### src/rtl/instr_encoder_loader.sv
// instr_encoder_loader
// Turns decoded PIC16C57 instruction records back into 12-bit instruction
// words and streams them into program memory at consecutive addresses.
// Used by the boot/test loader to fill program memory before the core runs.
//
// Ports
//   clk, rst_n      clock, asynchronous active-low reset
//   start           one-cycle pulse: open a new load session
//   in_valid/ready  record handshake (accept = in_valid && in_ready)
//   in_op           operation code (decoder numbering, 0 ADDWF .. 30 OPTION)
//   in_literal      k field
//   in_address      f field
//   in_d            destination bit
//   in_bit          bit number for BCF/BSF/BTFSC/BTFSS
//   pm_we           program memory write strobe, one cycle per word
//   pm_addr         write address (BASE + words already written)
//   pm_wdata        encoded word
//   count           legal words written this session
//   full            DEPTH words written; no more records accepted
//   err             sticky illegal-record flag for this session
//   checksum        XOR of every word written this session
module instr_encoder_loader #(
  parameter int                ADDR_W = 11,
  parameter int                DEPTH  = 2048,
  parameter logic [ADDR_W-1:0] BASE   = '0
) (
  input  logic              clk,
  input  logic              rst_n,
  input  logic              start,
  input  logic              in_valid,
  output logic              in_ready,
  input  logic [5:0]        in_op,
  input  logic [8:0]        in_literal,
  input  logic [4:0]        in_address,
  input  logic              in_d,
  input  logic [2:0]        in_bit,
  output logic              pm_we,
  output logic [ADDR_W-1:0] pm_addr,
  output logic [11:0]       pm_wdata,
  output logic [ADDR_W:0]   count,
  output logic              full,
  output logic              err,
  output logic [11:0]       checksum
);

  localparam logic [1:0] S_IDLE = 2'd0;
  localparam logic [1:0] S_RUN  = 2'd1;
  localparam logic [1:0] S_FULL = 2'd2;

  localparam logic [ADDR_W:0] DEPTH_C = (ADDR_W+1)'(DEPTH);

  logic [1:0]        state_q, state_d;
  logic              we_q, we_d;
  logic [ADDR_W-1:0] addr_q, addr_d;
  logic [11:0]       wdata_q, wdata_d;
  logic [ADDR_W:0]   count_q, count_d;
  logic              err_q, err_d;
  logic [11:0]       csum_q, csum_d;

  logic [11:0] enc_word;
  logic        enc_ok;
  logic [5:0]  df;
  logic [7:0]  bf;
  logic [7:0]  k8;
  logic        accept;

  assign df = {in_d, in_address};
  assign bf = {in_bit, in_address};
  assign k8 = in_literal[7:0];

  // Encoder: inverse of the core's decode table.
  always_comb begin
    enc_word = 12'h000;
    enc_ok   = 1'b1;
    unique case (in_op)
      6'd0:  enc_word = {6'b000111, df};
      6'd1:  enc_word = 12'h000;
      6'd2:  enc_word = {6'b000101, df};
      6'd3:  enc_word = {7'b0000011, in_address};
      6'd4:  enc_word = 12'h040;
      6'd5:  enc_word = {6'b000011, df};
      6'd6:  enc_word = {6'b001011, df};
      6'd7:  enc_word = {6'b001001, df};
      6'd8:  enc_word = {6'b001010, df};
      6'd9:  enc_word = {6'b001111, df};
      6'd10: enc_word = {6'b000100, df};
      6'd11: enc_word = {6'b001000, df};
      6'd12: enc_word = {7'b0000001, in_address};
      6'd13: enc_word = {6'b001101, df};
      6'd14: enc_word = {6'b001100, df};
      6'd15: enc_word = {6'b000010, df};
      6'd16: enc_word = {6'b001110, df};
      6'd17: enc_word = {6'b000110, df};
      6'd18: enc_word = {4'b0100, bf};
      6'd19: enc_word = {4'b0101, bf};
      6'd20: enc_word = {4'b0110, bf};
      6'd21: enc_word = {4'b0111, bf};
      6'd22: enc_word = {4'b1110, k8};
      6'd23: enc_word = {4'b1001, k8};
      6'd24: enc_word = {4'b1000, k8};
      6'd25: enc_word = {3'b101, in_literal};
      6'd26: enc_word = {4'b1101, k8};
      6'd27: enc_word = {4'b1111, k8};
      6'd28: enc_word = {4'b1100, k8};
      6'd29: begin
        // TRIS only exists for ports A..C (f = 5..7)
        enc_word = {9'b0, in_address[2:0]};
        enc_ok   = (in_address[2:0] >= 3'd5);
      end
      6'd30: enc_word = 12'h002;
      default: enc_ok = 1'b0;
    endcase
  end

  assign full     = (state_q == S_FULL);
  assign in_ready = (state_q == S_RUN) && !start && !full;
  assign accept   = in_valid && in_ready;

  // start wins over everything: accept is already blocked by in_ready, so
  // only the session counters need clearing here.
  always_comb begin
    state_d = state_q;
    we_d    = 1'b0;
    addr_d  = addr_q;
    wdata_d = wdata_q;
    count_d = count_q;
    err_d   = err_q;
    csum_d  = csum_q;
    if (start) begin
      state_d = S_RUN;
      count_d = '0;
      err_d   = 1'b0;
      csum_d  = '0;
    end else if (accept) begin
      if (enc_ok) begin
        we_d    = 1'b1;
        addr_d  = BASE + count_q[ADDR_W-1:0];
        wdata_d = enc_word;
        count_d = count_q + 1'b1;
        csum_d  = csum_q ^ enc_word;
        if (count_d == DEPTH_C) state_d = S_FULL;
      end else begin
        err_d = 1'b1;
      end
    end
  end

  always_ff @(posedge clk or negedge rst_n) begin
    if (!rst_n) begin
      state_q <= S_IDLE;
      we_q    <= 1'b0;
      addr_q  <= BASE;
      wdata_q <= '0;
      count_q <= '0;
      err_q   <= 1'b0;
      csum_q  <= '0;
    end else begin
      state_q <= state_d;
      we_q    <= we_d;
      addr_q  <= addr_d;
      wdata_q <= wdata_d;
      count_q <= count_d;
      err_q   <= err_d;
      csum_q  <= csum_d;
    end
  end

  assign pm_we    = we_q;
  assign pm_addr  = addr_q;
  assign pm_wdata = wdata_q;
  assign count    = count_q;
  assign err      = err_q;
  assign checksum = csum_q;

endmodule

### config.mk
export PLATFORM = asap7
export DESIGN_NAME = instr_encoder_loader
export DESIGN_NICKNAME = d
export VERILOG_FILES = /design/src/rtl/instr_encoder_loader.sv
export SDC_FILE = /design/constraint.sdc
export NUM_CORES = 1
export LEC_CHECK = 0
export BUFFER_PORTS_ARGS = -buffer_cell BUFx2_ASAP7_75t_R
export CORE_MARGIN = 1
export CORE_UTILIZATION = 44
export CORNER = TC
export CTS_BUF_LIST = BUFx16f_ASAP7_75t_R
export DETAILED_ROUTE_END_ITERATION = 8
export GPL_TIMING_DRIVEN = 0
export PLACE_DENSITY = 0.73
export SLEW_MARGIN = 10
export SYNTH_ARGS = -nofsm -noshare
export SYNTH_HDL_FRONTEND = slang
export SYNTH_SLANG_ARGS = --single-unit
### constraint.sdc
# times in ps, capacitances in fF
create_clock -name clk -period 610 [get_ports clk]
set_input_delay 91.5 -clock clk [delete_from_list [all_inputs] [get_ports clk]]
set_output_delay 91.5 -clock clk [all_outputs]
set_load 5 [all_outputs]
# == Yosys cells after proc, flatten, opt, wreduce, memory -nomap -nowiden ==
# Cells that the tools add are included.
# totals
ff_bits,51
# classes
add_sub_neg,1
n_lt_le_gt_ge,1
n_eq_ne,34
mux,18
bitwise,2
n_reduce_logical,14
# op_table
op,count
$pmux W12 S30,1
$eq A6 B5 Y1 const B,15
$mux W12,6
$eq A6 B4 Y1 const B,8
$reduce_or A30 Y1,1
$eq A6 B3 Y1 const B,4
$add A12 B1 Y12 const B,1
$eq A12 B12 Y1 const B,1
$eq A6 B2 Y1 const B,2
$xor A12 B12 Y12,1
$mux W2,4
$eq A6 B1 Y1 const B,1
$logic_not A6 Y1,1
$mux W1,6
$reduce_and A3 Y1,2
$reduce_bool A2 Y1,3
$reduce_and A2 Y1,2
$ge A3 B3 Y1 const B,1
$logic_and A1 B1 Y1,3
$eq A2 B1 Y1 const B,1
$eq A2 B2 Y1 const B,1
$logic_not A1 Y1,2
$ne A2 B2 Y1 const B,1
$pmux W1 S2,1
$not A1 Y1,1

# == Longest topological paths before layout ==
# Gate-level depths: netlist (run 1).
# logic_depth
depth_word,6
mapped_depth,9
ltp_nobuf,7

# == Worst setup path before layout (run 1) ==
# Ideal clock, no wire load.
# synth_path
kind,input port to flip-flop
startpoint,in in_op[3]
endpoint,reg count_q[8] (netlist: count[8])
setup_ps,18.8
t_arrival_ps,301.1
required_time_ps,591.2
path_slack_ps,290.1
stages,8
path_cell_list,BUFx6f -> AND2x2 -> AND3x1 -> AO32x2 -> NAND2x2 -> INVx6 -> AND5x1 -> OA21x2
# synth_via
elab_chain_len,5
elab_cells_between_ends,35
# synth_lines
item,line,source
from (decl),32,"input logic [5:0] in_op,"
$eq A6 B5 Y1 (tied with other cells),75,unique case (in_op)
$reduce_or A30 Y1 (no source line),--,
$pmux W1 S2 *,75,
$reduce_bool A2 Y1 (no source line) *,--,
$reduce_and A2 Y1 (no source line) *,--,
to (signal assigned),162,count_q <= count_d;
to (decl),56,"logic [ADDR_W:0] count_q, count_d;"
# Every way passes the cells marked *; elsewhere a longest branch is shown, timed or not.
# A chain may end at the register's enable or synchronous reset.

# == Final worst setup path (run 1) ==
# layout_path
startpoint,in in_op[2]
endpoint,reg wdata_q[8] (netlist: pm_wdata[8])
# layout_via
elab_chain_len,4
elab_cells_between_ends,35
# layout_lines
item,line,source
$eq A6 B5 Y1 (tied with other cells),75,
$reduce_or A30 Y1 (no source line),--,
$pmux W1 S2,75,
$reduce_and A3 Y1 (no source line),--,
to (signal assigned),161,wdata_q <= wdata_d;
to (decl),55,"logic [11:0] wdata_q, wdata_d;"
# Parallel ways exist; a longest one is shown, timed or not.

==> results.yml, run 1 <==
route:
  detailedRoute.firstIterationViolations: 123
  routed-via-count: 3932
  routedLengthm2_um: 404
  drt.antenna.violating_nets: 0
  detail_route.wl_per_cell_um: 1.95
  m4RoutedLength_um: 104
  vias_per_cell: 6.74
  detail_route_m3_wl_um: 590
  route.detailed.drc: 0
  dr.pass1.iters: 4
  finalWirelength_mm: 1.14
synth:
  synth.avg_cell_area_um2: 0.132
  netlist_instances: 375
  dominantRegCellSynth: "DFFASRHQNx1"
  ys_types: 40
  netlist_area_um2: 49.5
  yosys_warnings: 1
  postSynthRegisterBits: 51
  yosysSeqAreaShare_pct: 39.0
  postSynth.asyncResetShare_pct: 100
floorplanning:
  floorplan.initialDensity_pct: 45.8
  fp.dieH_um: 12.6
  row_count: 38
  top_level_ports: 79
  floorplan.die_area_um2: 159
  chipWidth_um: 12.6
  core_area_um2: 108
worst_setup_path:
  crit_path_end_kind: "flop"
  r2r.worst_path.cells: 6
  r2r_start: "count[3]"
  crit_cells: 9
  slowest_stage: "AO32x2"
  setup.reg_to_reg.worst_slack_ps: 296
  slowest_delay_ps: 49
  worst_path_dominant_cell_family: "simple AND/OR/NAND/NOR gates"
  worstPathRequired_ps: 632
  cp_data_arrival_time_ps: 343
  crit_path_start_kind: "input port"
  critPathMaxFanout: 10
  critPathKind: "in2reg"
  path_cells: "BUFx2, AND2x2, AND3x1, AO32x2, NAND2x2, INVx6, BUFx12f, NAND2x1, OA21x2"
  crit_buf_inv: 3
  critical_path.reg2reg.endpoint: "state_q[1]"
timing:
  finalHoldViolations: 0
  grt_setup_unrepaired: "false"
  timing.fmax_ghz: 3.11
  timing_worst_slew_pin_value_ps: 238
  setup-violations-final: 0
  fin_skew_ps: 2.91
  period_needed_ps: 321
  period_share_pct: 52.7
  fin_setup_tns_ps: 0
  timing_max_transition_violations_final: 0
  slew-limit-headroom_pct: 25.7
clocking:
  max_clock_buf_depth: 2
  cts.reportedPaths.clkPinSlew_ps: 13
  clk_latency_ps: 41
  tritoncts.num_buffers: 5
  cts.repair.resized: 0
  cts_tree: "done"
  postCtsHoldBufs: 0
  clock_tree.htree_level_count: 2
  clkSinkCount: 51
  cts_root_buffer: "BUFx16f"
  cts_setup_buffers: 0
placed_design:
  globalplace.congestion: 0.523
  place.detailed.hpwl_um: 871
  place.port_buffers: 74
  dpl.cell_count: 575
global_routing:
  grt_pass1_vias: 3659
  grt.total_usage_pct: 8.58
  grt_pass1_wl_mm: 1.79
  grt_start_max_net_pins: 52
  grt_remaining_overflow: 0
final_layout:
  post_layout_nonfiller_instances: 583
  diodes: 0
  final_net_count: 534
  area_delta_synth_final_pct: 23.5
  final_util_pct: 56.6
  layout-drive-gt1-share_pct: 37.1
power_and_ir_drop:
  power.total_uw: 267
  cellPowerDensity_nw_per_um2: 4370
  cellLeakagePower_uw: 0.0465
  peakVddDrop_uv: 2150
hold_path:
  min_to: "pm_addr[9]"
  timing.hold.worst_path_depth: 1
  timing.hold.worst.class: "reg2reg"
  hold_start: "pm_addr[9]"
run:
  maxCapViolCount: 0
run_status:
  run_status: "finished clean"
layout make-up:
cell class                 count  area (um^2)
fill                         600         46.9
multi-input combinational    230         24.4
sequential                    51         19.3
timing repair buffer          74         5.39
inverter                      69         3.13
buffer                        24         2.62
tie                           51         2.23
tap                           76         2.22
clock buffer                   5         1.60
clock inverter                 3        0.248
through the flow:
step	hold WS [ps]	area, um^2	worst slack, ps
after floorplan	55.2	51.7	290
after global placement	57.0	59.3	255
after detailed placement	58.1	59.3	255
after CTS	57.8	61.2	296
after global routing	60.0	61.2	286
final	57.4	61.2	289
power by group:
part | internal [uW] | total, uW | switching (uW)
Clock | 59.0 | 98.9 | 39.9
Combinational | 32.9 | 82.9 | 50.0
Sequential | 81.2 | 85.3 | 4.07
cells in the mapped netlist (2+ instances only):
cell | number | area [um^2]
AO221x1 | 3 | 0.437
AOI21x1 | 8 | 0.933
OR3x1 | 20 | 1.75
AO21x1 | 26 | 2.27
OR4x1 | 10 | 1.02
AND3x1 | 19 | 1.66
NOR2x1 | 14 | 1.22
DFFASRHQNx1 | 51 | 19.3
OAI21x1 | 11 | 1.28
NAND2x1 | 11 | 0.962
AND5x1 | 2 | 0.233
AND4x1 | 10 | 1.02
OA31x2 | 2 | 0.437
OA211x2 | 9 | 1.05
BUFx3 | 2 | 0.175
AND2x2 | 20 | 1.75
OR5x1 | 4 | 0.467
OR2x2 | 3 | 0.262
AND3x2 | 2 | 0.204
AOI22x1 | 3 | 0.437
BUFx6f | 9 | 1.31
BUFx2 | 12 | 0.875
INVx1 | 67 | 2.93
XNOR2x2 | 9 | 1.44
XNOR2x1 | 2 | 0.350
OA21x2 | 27 | 2.76
AO22x1 | 2 | 0.262
AOI211x1 | 3 | 0.525
XOR2x2 | 3 | 0.481
worst register-to-register path: cells and delay by family (launching register included):
kind,cells,stage delay (ps)
and+or+nand+nor,5,196
DFF,1,79
AOI/OAI and AO/OA,1,25
state kept, by name, indices dropped and copies added, names as in the netlist:
register,cells
state_q,2
pm_we,1
count,12
err,1
pm_addr,11
checksum,12
pm_wdata,12
cell families (layout without fill, tap and decap cells):
group	count (synthesis)	count (layout)	synth area share, %
AND/OR/NAND/NOR	116	116	21.6
AO/OA/AOI/OAI	100	100	23.0
buffers and inverters	93	175	11.6
flip-flops	51	51	39.0
XOR/XNOR	14	14	4.59
other	1	51	0.0883
layer usage:
layer / GRT usage (%) / up-vias / part of all wire, %
M7: 0 / - / 0
M6: 0 / 0 / 0
M5: 2.16 / 0 / 3.2
M4: 2.24 / 47 / 9.2
M3: 18.4 / 258 / 52
M2: 18.9 / 2155 / 36
M1: - / 1472 / -
cells in the final DEF, fill, tap and decap left out, types with 4 or more instances in the layout:
master,count
BUFx2,86
INVx1,67
DFFASRHQNx1,51
TIEHIx1,51
OA21x2,27
AO21x1,26
AND2x2,20
OR3x1,20
AND3x1,19
NOR2x1,14
OAI21x1,11
NAND2x1,11
AND4x1,10
OR4x1,10
BUFx6f,9
OA211x2,9
XNOR2x2,9
AOI21x1,8
BUFx16f,5
OR5x1,4
worst max path at each step:
stage / end / from / slack, ps
final: pm_wdata[8] / in_op[2] / 289
after global routing: state_q[1] / count[3] / 286
after CTS: state_q[1] / count[3] / 296
after detailed placement: pm_wdata[8] / in_op[2] / 255
after global placement: pm_wdata[8] / in_op[2] / 255
after floorplan: count[8] / in_op[3] / 290
Note: power is estimated with default switching activity, not from simulation.
==> run 2: changes to the inputs <==
PLACE_DENSITY = 0.76   (was 0.73)
clock period = 260 ps   (was 610 ps; I/O delays follow)
==> results.yml, run 2 (synthesized netlist as in run 1, its figures left out) <==
final_layout:
  diodes: 0
  layout-drive-gt1-share_pct: 40.4
  final_net_count: 555
  n_fill_cell: 576
  post_layout_nonfiller_instances: 603
  final_util_pct: 59.0
  most_common_library_cell_in_the_layout_ignoring_fill_and_taps: "BUFx2"
  area_delta_synth_final_pct: 28.7
  layout_common_cells: "BUFx2, INVx1, DFFASRHQNx1, TIEHIx1, OA21x2"
  final_design_area_no_fill_um2: 63.7
clocking:
  tritoncts.num_buffers: 5
  postCtsHoldBufs: 0
  cts_root_buffer: "BUFx16f"
  clkSinkCount: 51
  max_clock_buf_depth: 2
  cts_tree: "done"
  cts.reportedPaths.clkPinSlew_ps: 13
  clock_tree.htree_level_count: 2
  clk_latency_ps: 42
worst_setup_path:
  critPathKind: "reg2reg"
  slowest_delay_ps: 63
  crit_path_start_kind: "flop"
  slowest_stage: "DFFASRHQNx1"
  worstPathRequired_ps: 293
  path_cells: "OR4x1, OR4x1, OR3x1, BUFx3, AND3x1, AO21x1, OA21x2"
  cp_data_arrival_time_ps: 309
  worst_setup_path_startpoint: "count[4]"
  crit_top_cell: "OR4x1"
  critPathMaxFanout: 2
  r2r_start: "count[4]"
  crit_path_end_kind: "flop"
power_and_ir_drop:
  peakVddDrop_uv: 5650
  cellPowerDensity_nw_per_um2: 9740
  cellLeakagePower_uw: 0.0515
  power.total_uw: 620
timing:
  grt_setup_unrepaired: "true"
  finalHoldViolations: 0
  timing_worst_slew_pin_value_ps: 237
  timing.fmax_ghz: 3.62
  period_needed_ps: 276
  final.setup.worst_slack_ps: -16.0
  fin_skew_ps: 2.95
  period_share_pct: 106
  timing_max_transition_violations_final: 0
  slew-limit-headroom_pct: 26.0
  setup-violations-final: 5
run_status:
  failed_checks: "setup timing"
  run_status: "finished, violations left"
route:
  finalWirelength_mm: 1.16
  drt.antenna.violating_nets: 0
  detail_route_m3_wl_um: 580
  route.detailed.drc: 0
  m4RoutedLength_um: 138
  detail_route.wl_per_cell_um: 1.93
  dr.pass1.iters: 3
  routed-via-count: 4057
  vias_per_cell: 6.73
  routedLengthm2_um: 409
  detailedRoute.firstIterationViolations: 118
global_routing:
  grt_pass1_vias: 3836
  grt.total_usage_pct: 8.66
  grt_pass1_wl_mm: 1.84
  grt_remaining_overflow: 0
  grt_start_max_net_pins: 52
placed_design:
  globalplace.congestion: 0.518
  dpl.cell_count: 575
  place.port_buffers: 74
  detailed_place.area_um2: 60.0
  place.detailed.hpwl_um: 874
  post-place-ws_ps: -53.1
floorplanning:
  fp.dieH_um: 12.6
  top_level_ports: 79
  core_area_um2: 108
  row_count: 38
  chipWidth_um: 12.6
  floorplan.initialDensity_pct: 45.8
  floorplan.die_area_um2: 159
run:
  maxCapViolCount: 0
hold_path:
  hold_start: "start"
  timing.hold.worst.class: "in2reg"
[run 2: cell type report]
| cell class | count | area [um^2] | area share, % |
|---|---|---|---|
| Tie cell | 51 | 2.23 | 3.50 |
| Timing Repair Buffer | 93 | 7.06 | 11.1 |
| Multi-Input combinational cell | 231 | 24.8 | 39.0 |
| Clock buffer | 5 | 1.60 | 2.52 |
| Timing Repair inverter | 1 | 0.0875 | 0.137 |
| Inverter | 69 | 3.16 | 4.97 |
| Buffer | 24 | 3.06 | 4.81 |
| Sequential cell | 51 | 19.3 | 30.3 |
| Clock inverter | 2 | 0.117 | 0.183 |
| Tap cell | 76 | 2.22 | 3.48 |
[run 2: worst paths after layout]
kind	endpoint	slack, ps	cells after the start
max	count[10]	-16	7
min	count[0]	9	2
max reg2reg	count[10]	-16	7
min reg2reg	pm_wdata[0]	57	1
max in group asynchronous	checksum[0]	167	1
min in group asynchronous	pm_we	37	1
[run 2: timing repair]
action / CTS / global route
setup buffers: 13 / 5
resized for setup: 2 / 5
gates cloned: 0 / 3
endpoints found under the setup margin: 34 / 13
pin swaps: 5 / 3
[run 2: per-layer routing]
layer / share of wire [%] / GRT usage [%]
M7: 0 / 0
M6: 0 / 0
M5: 3.0 / 2.01
M4: 12 / 2.24
M3: 50 / 18.2
M2: 35 / 19.7
[run 2: power breakdown]
part	internal (uW)	total, uW	switching (uW)
sequential	191	200	9.66
clock	135	219	84.1
combinational	81.4	201	119
[run 2: worst max-delay path, delay by kind of cell, from the launching register on]
family	cells	cell delay [ps]
buffers and inverters	1	23
DFF	1	63
and+or+nand+nor	4	136
AOI/OAI and AO/OA	2	45
[run 2: per-stage QoR]
stage	setup TNS [ps]	hold slack (ps)
5_1_grt	-91.9	8.37
2_1_floorplan	-124	17.8
3_5_place_dp	-1325	54.4
6_report	-49.2	9.13
4_1_cts	-45.2	9.43
3_3_place_gp	-1291	54.3
==> run 3: changes to the inputs <==
GPL_ROUTABILITY_DRIVEN = 0   (was unset)
clock period = 240 ps   (was 260 ps; I/O delays follow)
==> results.yml, run 3 (synthesized netlist as in run 1, its figures left out) <==
run_status:
  run_status: "finished, violations left"
  failed_checks: "setup timing"
global_routing:
  grt_start_max_net_pins: 52
  grt.total_usage_pct: 9.13
  grt_pass1_vias: 3899
  grt_pass1_wl_mm: 1.92
  grt_remaining_overflow: 0
clocking:
  clk_latency_ps: 41
  max_clock_buf_depth: 2
  cts_root_buffer: "BUFx16f"
  cts_tree: "done"
  clock_tree.htree_level_count: 2
  tritoncts.num_buffers: 5
  cts.reportedPaths.clkPinSlew_ps: 12
  clkSinkCount: 51
final_layout:
  most_common_library_cell_in_the_layout_ignoring_fill_and_taps: "BUFx2"
  layout-drive-gt1-share_pct: 43.8
  final_design_area_no_fill_um2: 67.3
  multi_input_gate_area_in_the_final_layout_um2: 25.4
  diodes: 0
  final_net_count: 569
  layout_common_cells: "BUFx2, INVx1, DFFASRHQNx1, TIEHIx1, BUFx3"
  area_delta_synth_final_pct: 35.9
  sequential_cell_area_um2: 19.3
  n_fill_cell: 578
timing:
  timing_worst_slew_pin_value_ps: 230
  final.setup.worst_slack_ps: -37.6
  fin_skew_ps: 2.02
  setup-violations-final: 44
  slew-limit-headroom_pct: 28.2
  period_needed_ps: 278
  finalHoldViolations: 0
  grt_setup_unrepaired: "true"
  timing.fmax_ghz: 3.60
  timing_max_transition_violations_final: 0
  hold_slack_ps: 8.69
  period_share_pct: 116
floorplanning:
  row_count: 38
  chipWidth_um: 12.6
  floorplan.die_area_um2: 159
  top_level_ports: 79
  fp.dieH_um: 12.6
  core_area_um2: 108
  floorplan.initialDensity_pct: 45.8
worst_setup_path:
  path_cells: "OR4x1, OR4x1, OR3x1, BUFx3, AND3x1, AO21x1, OA21x2"
  crit_top_cell: "OR4x1"
  crit_buf_inv: 1
  crit_path_start_kind: "flop"
  critPathKind: "reg2reg"
  cp_data_arrival_time_ps: 313
  setup.reg_to_reg.worst_slack_ps: -38
  critPathMaxFanout: 2
  worst_path_dominant_cell_family: "simple AND/OR/NAND/NOR gates"
  worstPathRequired_ps: 275
  slowest_stage: "DFFASRHQNx1"
  crit_path_end_kind: "flop"
  slowest_delay_ps: 64
route:
  drt.antenna.violating_nets: 0
  vias_per_cell: 6.58
  finalWirelength_mm: 1.19
  route.detailed.drc: 0
  detail_route.wl_per_cell_um: 1.93
  dr.pass1.iters: 5
  routed-via-count: 4061
  detailedRoute.firstIterationViolations: 122
run:
  maxCapViolCount: 0
placed_design:
  place.detailed.hpwl_um: 871
  place.port_buffers: 74
  detailed_place.area_um2: 61.1
power_and_ir_drop:
  peakVddDrop_uv: 6720
  cellPowerDensity_nw_per_um2: 10300
  cellLeakagePower_uw: 0.0587
hold_path:
  timing.hold.worst.class: "in2reg"
-- run 3: worst paths after layout --
path                             startpoint          end  cells past startpoint
worst min-delay path                  start     count[4]                      2
max in group asynchronous             rst_n   state_q[1]                      1
worst max-delay path               count[4]    count[10]                      7
min in group asynchronous             rst_n   pm_addr[6]                      1
worst min register to register  pm_wdata[2]  pm_wdata[2]                      1
worst max register to register     count[4]    count[10]                      7
-- run 3: metal layers --
layer,vias to the layer above,GRT usage (%),routed length (um)
M7,-,0,0
M2,2191,20.5,420
M1,1541,-,-
M4,47,2.32,118
M3,282,19.4,617
M6,0,0,0
M5,0,2.11,34
-- run 3: what timing repair did --
action | in CTS | in global routing
endpoints found under the setup margin | 48 | 47
hold buffers | 0 | 0
resized for setup | 20 | 21
pin swaps | 21 | 10
setup buffers | 26 | 7
gates cloned | 5 | 1
-- run 3: stage by stage --
step / setup TNS, ps / cells / total power, uW / util [%] / worst slack (ps)
global placement: -2117 / 575 / 438 / 56.5 / -72.9
global route: -955 / 617 / 712 / 62.3 / -41.3
finish: -706 / 617 / 692 / 62.3 / -37.6
detailed placement: -2173 / 575 / 440 / 56.5 / -73.3
CTS: -413 / 611 / 690 / 61.2 / -32.9
floorplan: -521 / 425 / 385 / - / -59.2
-- run 3: power by group --
group	leakage (uW)	total, uW	internal, uW	switching, uW
combinational	0.0479	232	98.8	133
sequential	0.00810	217	207	10.4
clock	0.00274	243	148	95.0
-- run 3: final cells by class --
type                            count  area share (%)
Tie cell                           51            3.31
Buffer                             22            5.29
Clock inverter                      2           0.238
Multi-Input combinational cell    230            37.7
Clock buffer                        5            2.38
Tap cell                           76            3.29
Timing Repair Buffer              110            14.1
Timing Repair inverter              1           0.173
Sequential cell                    51            28.7
Inverter                           69            4.83
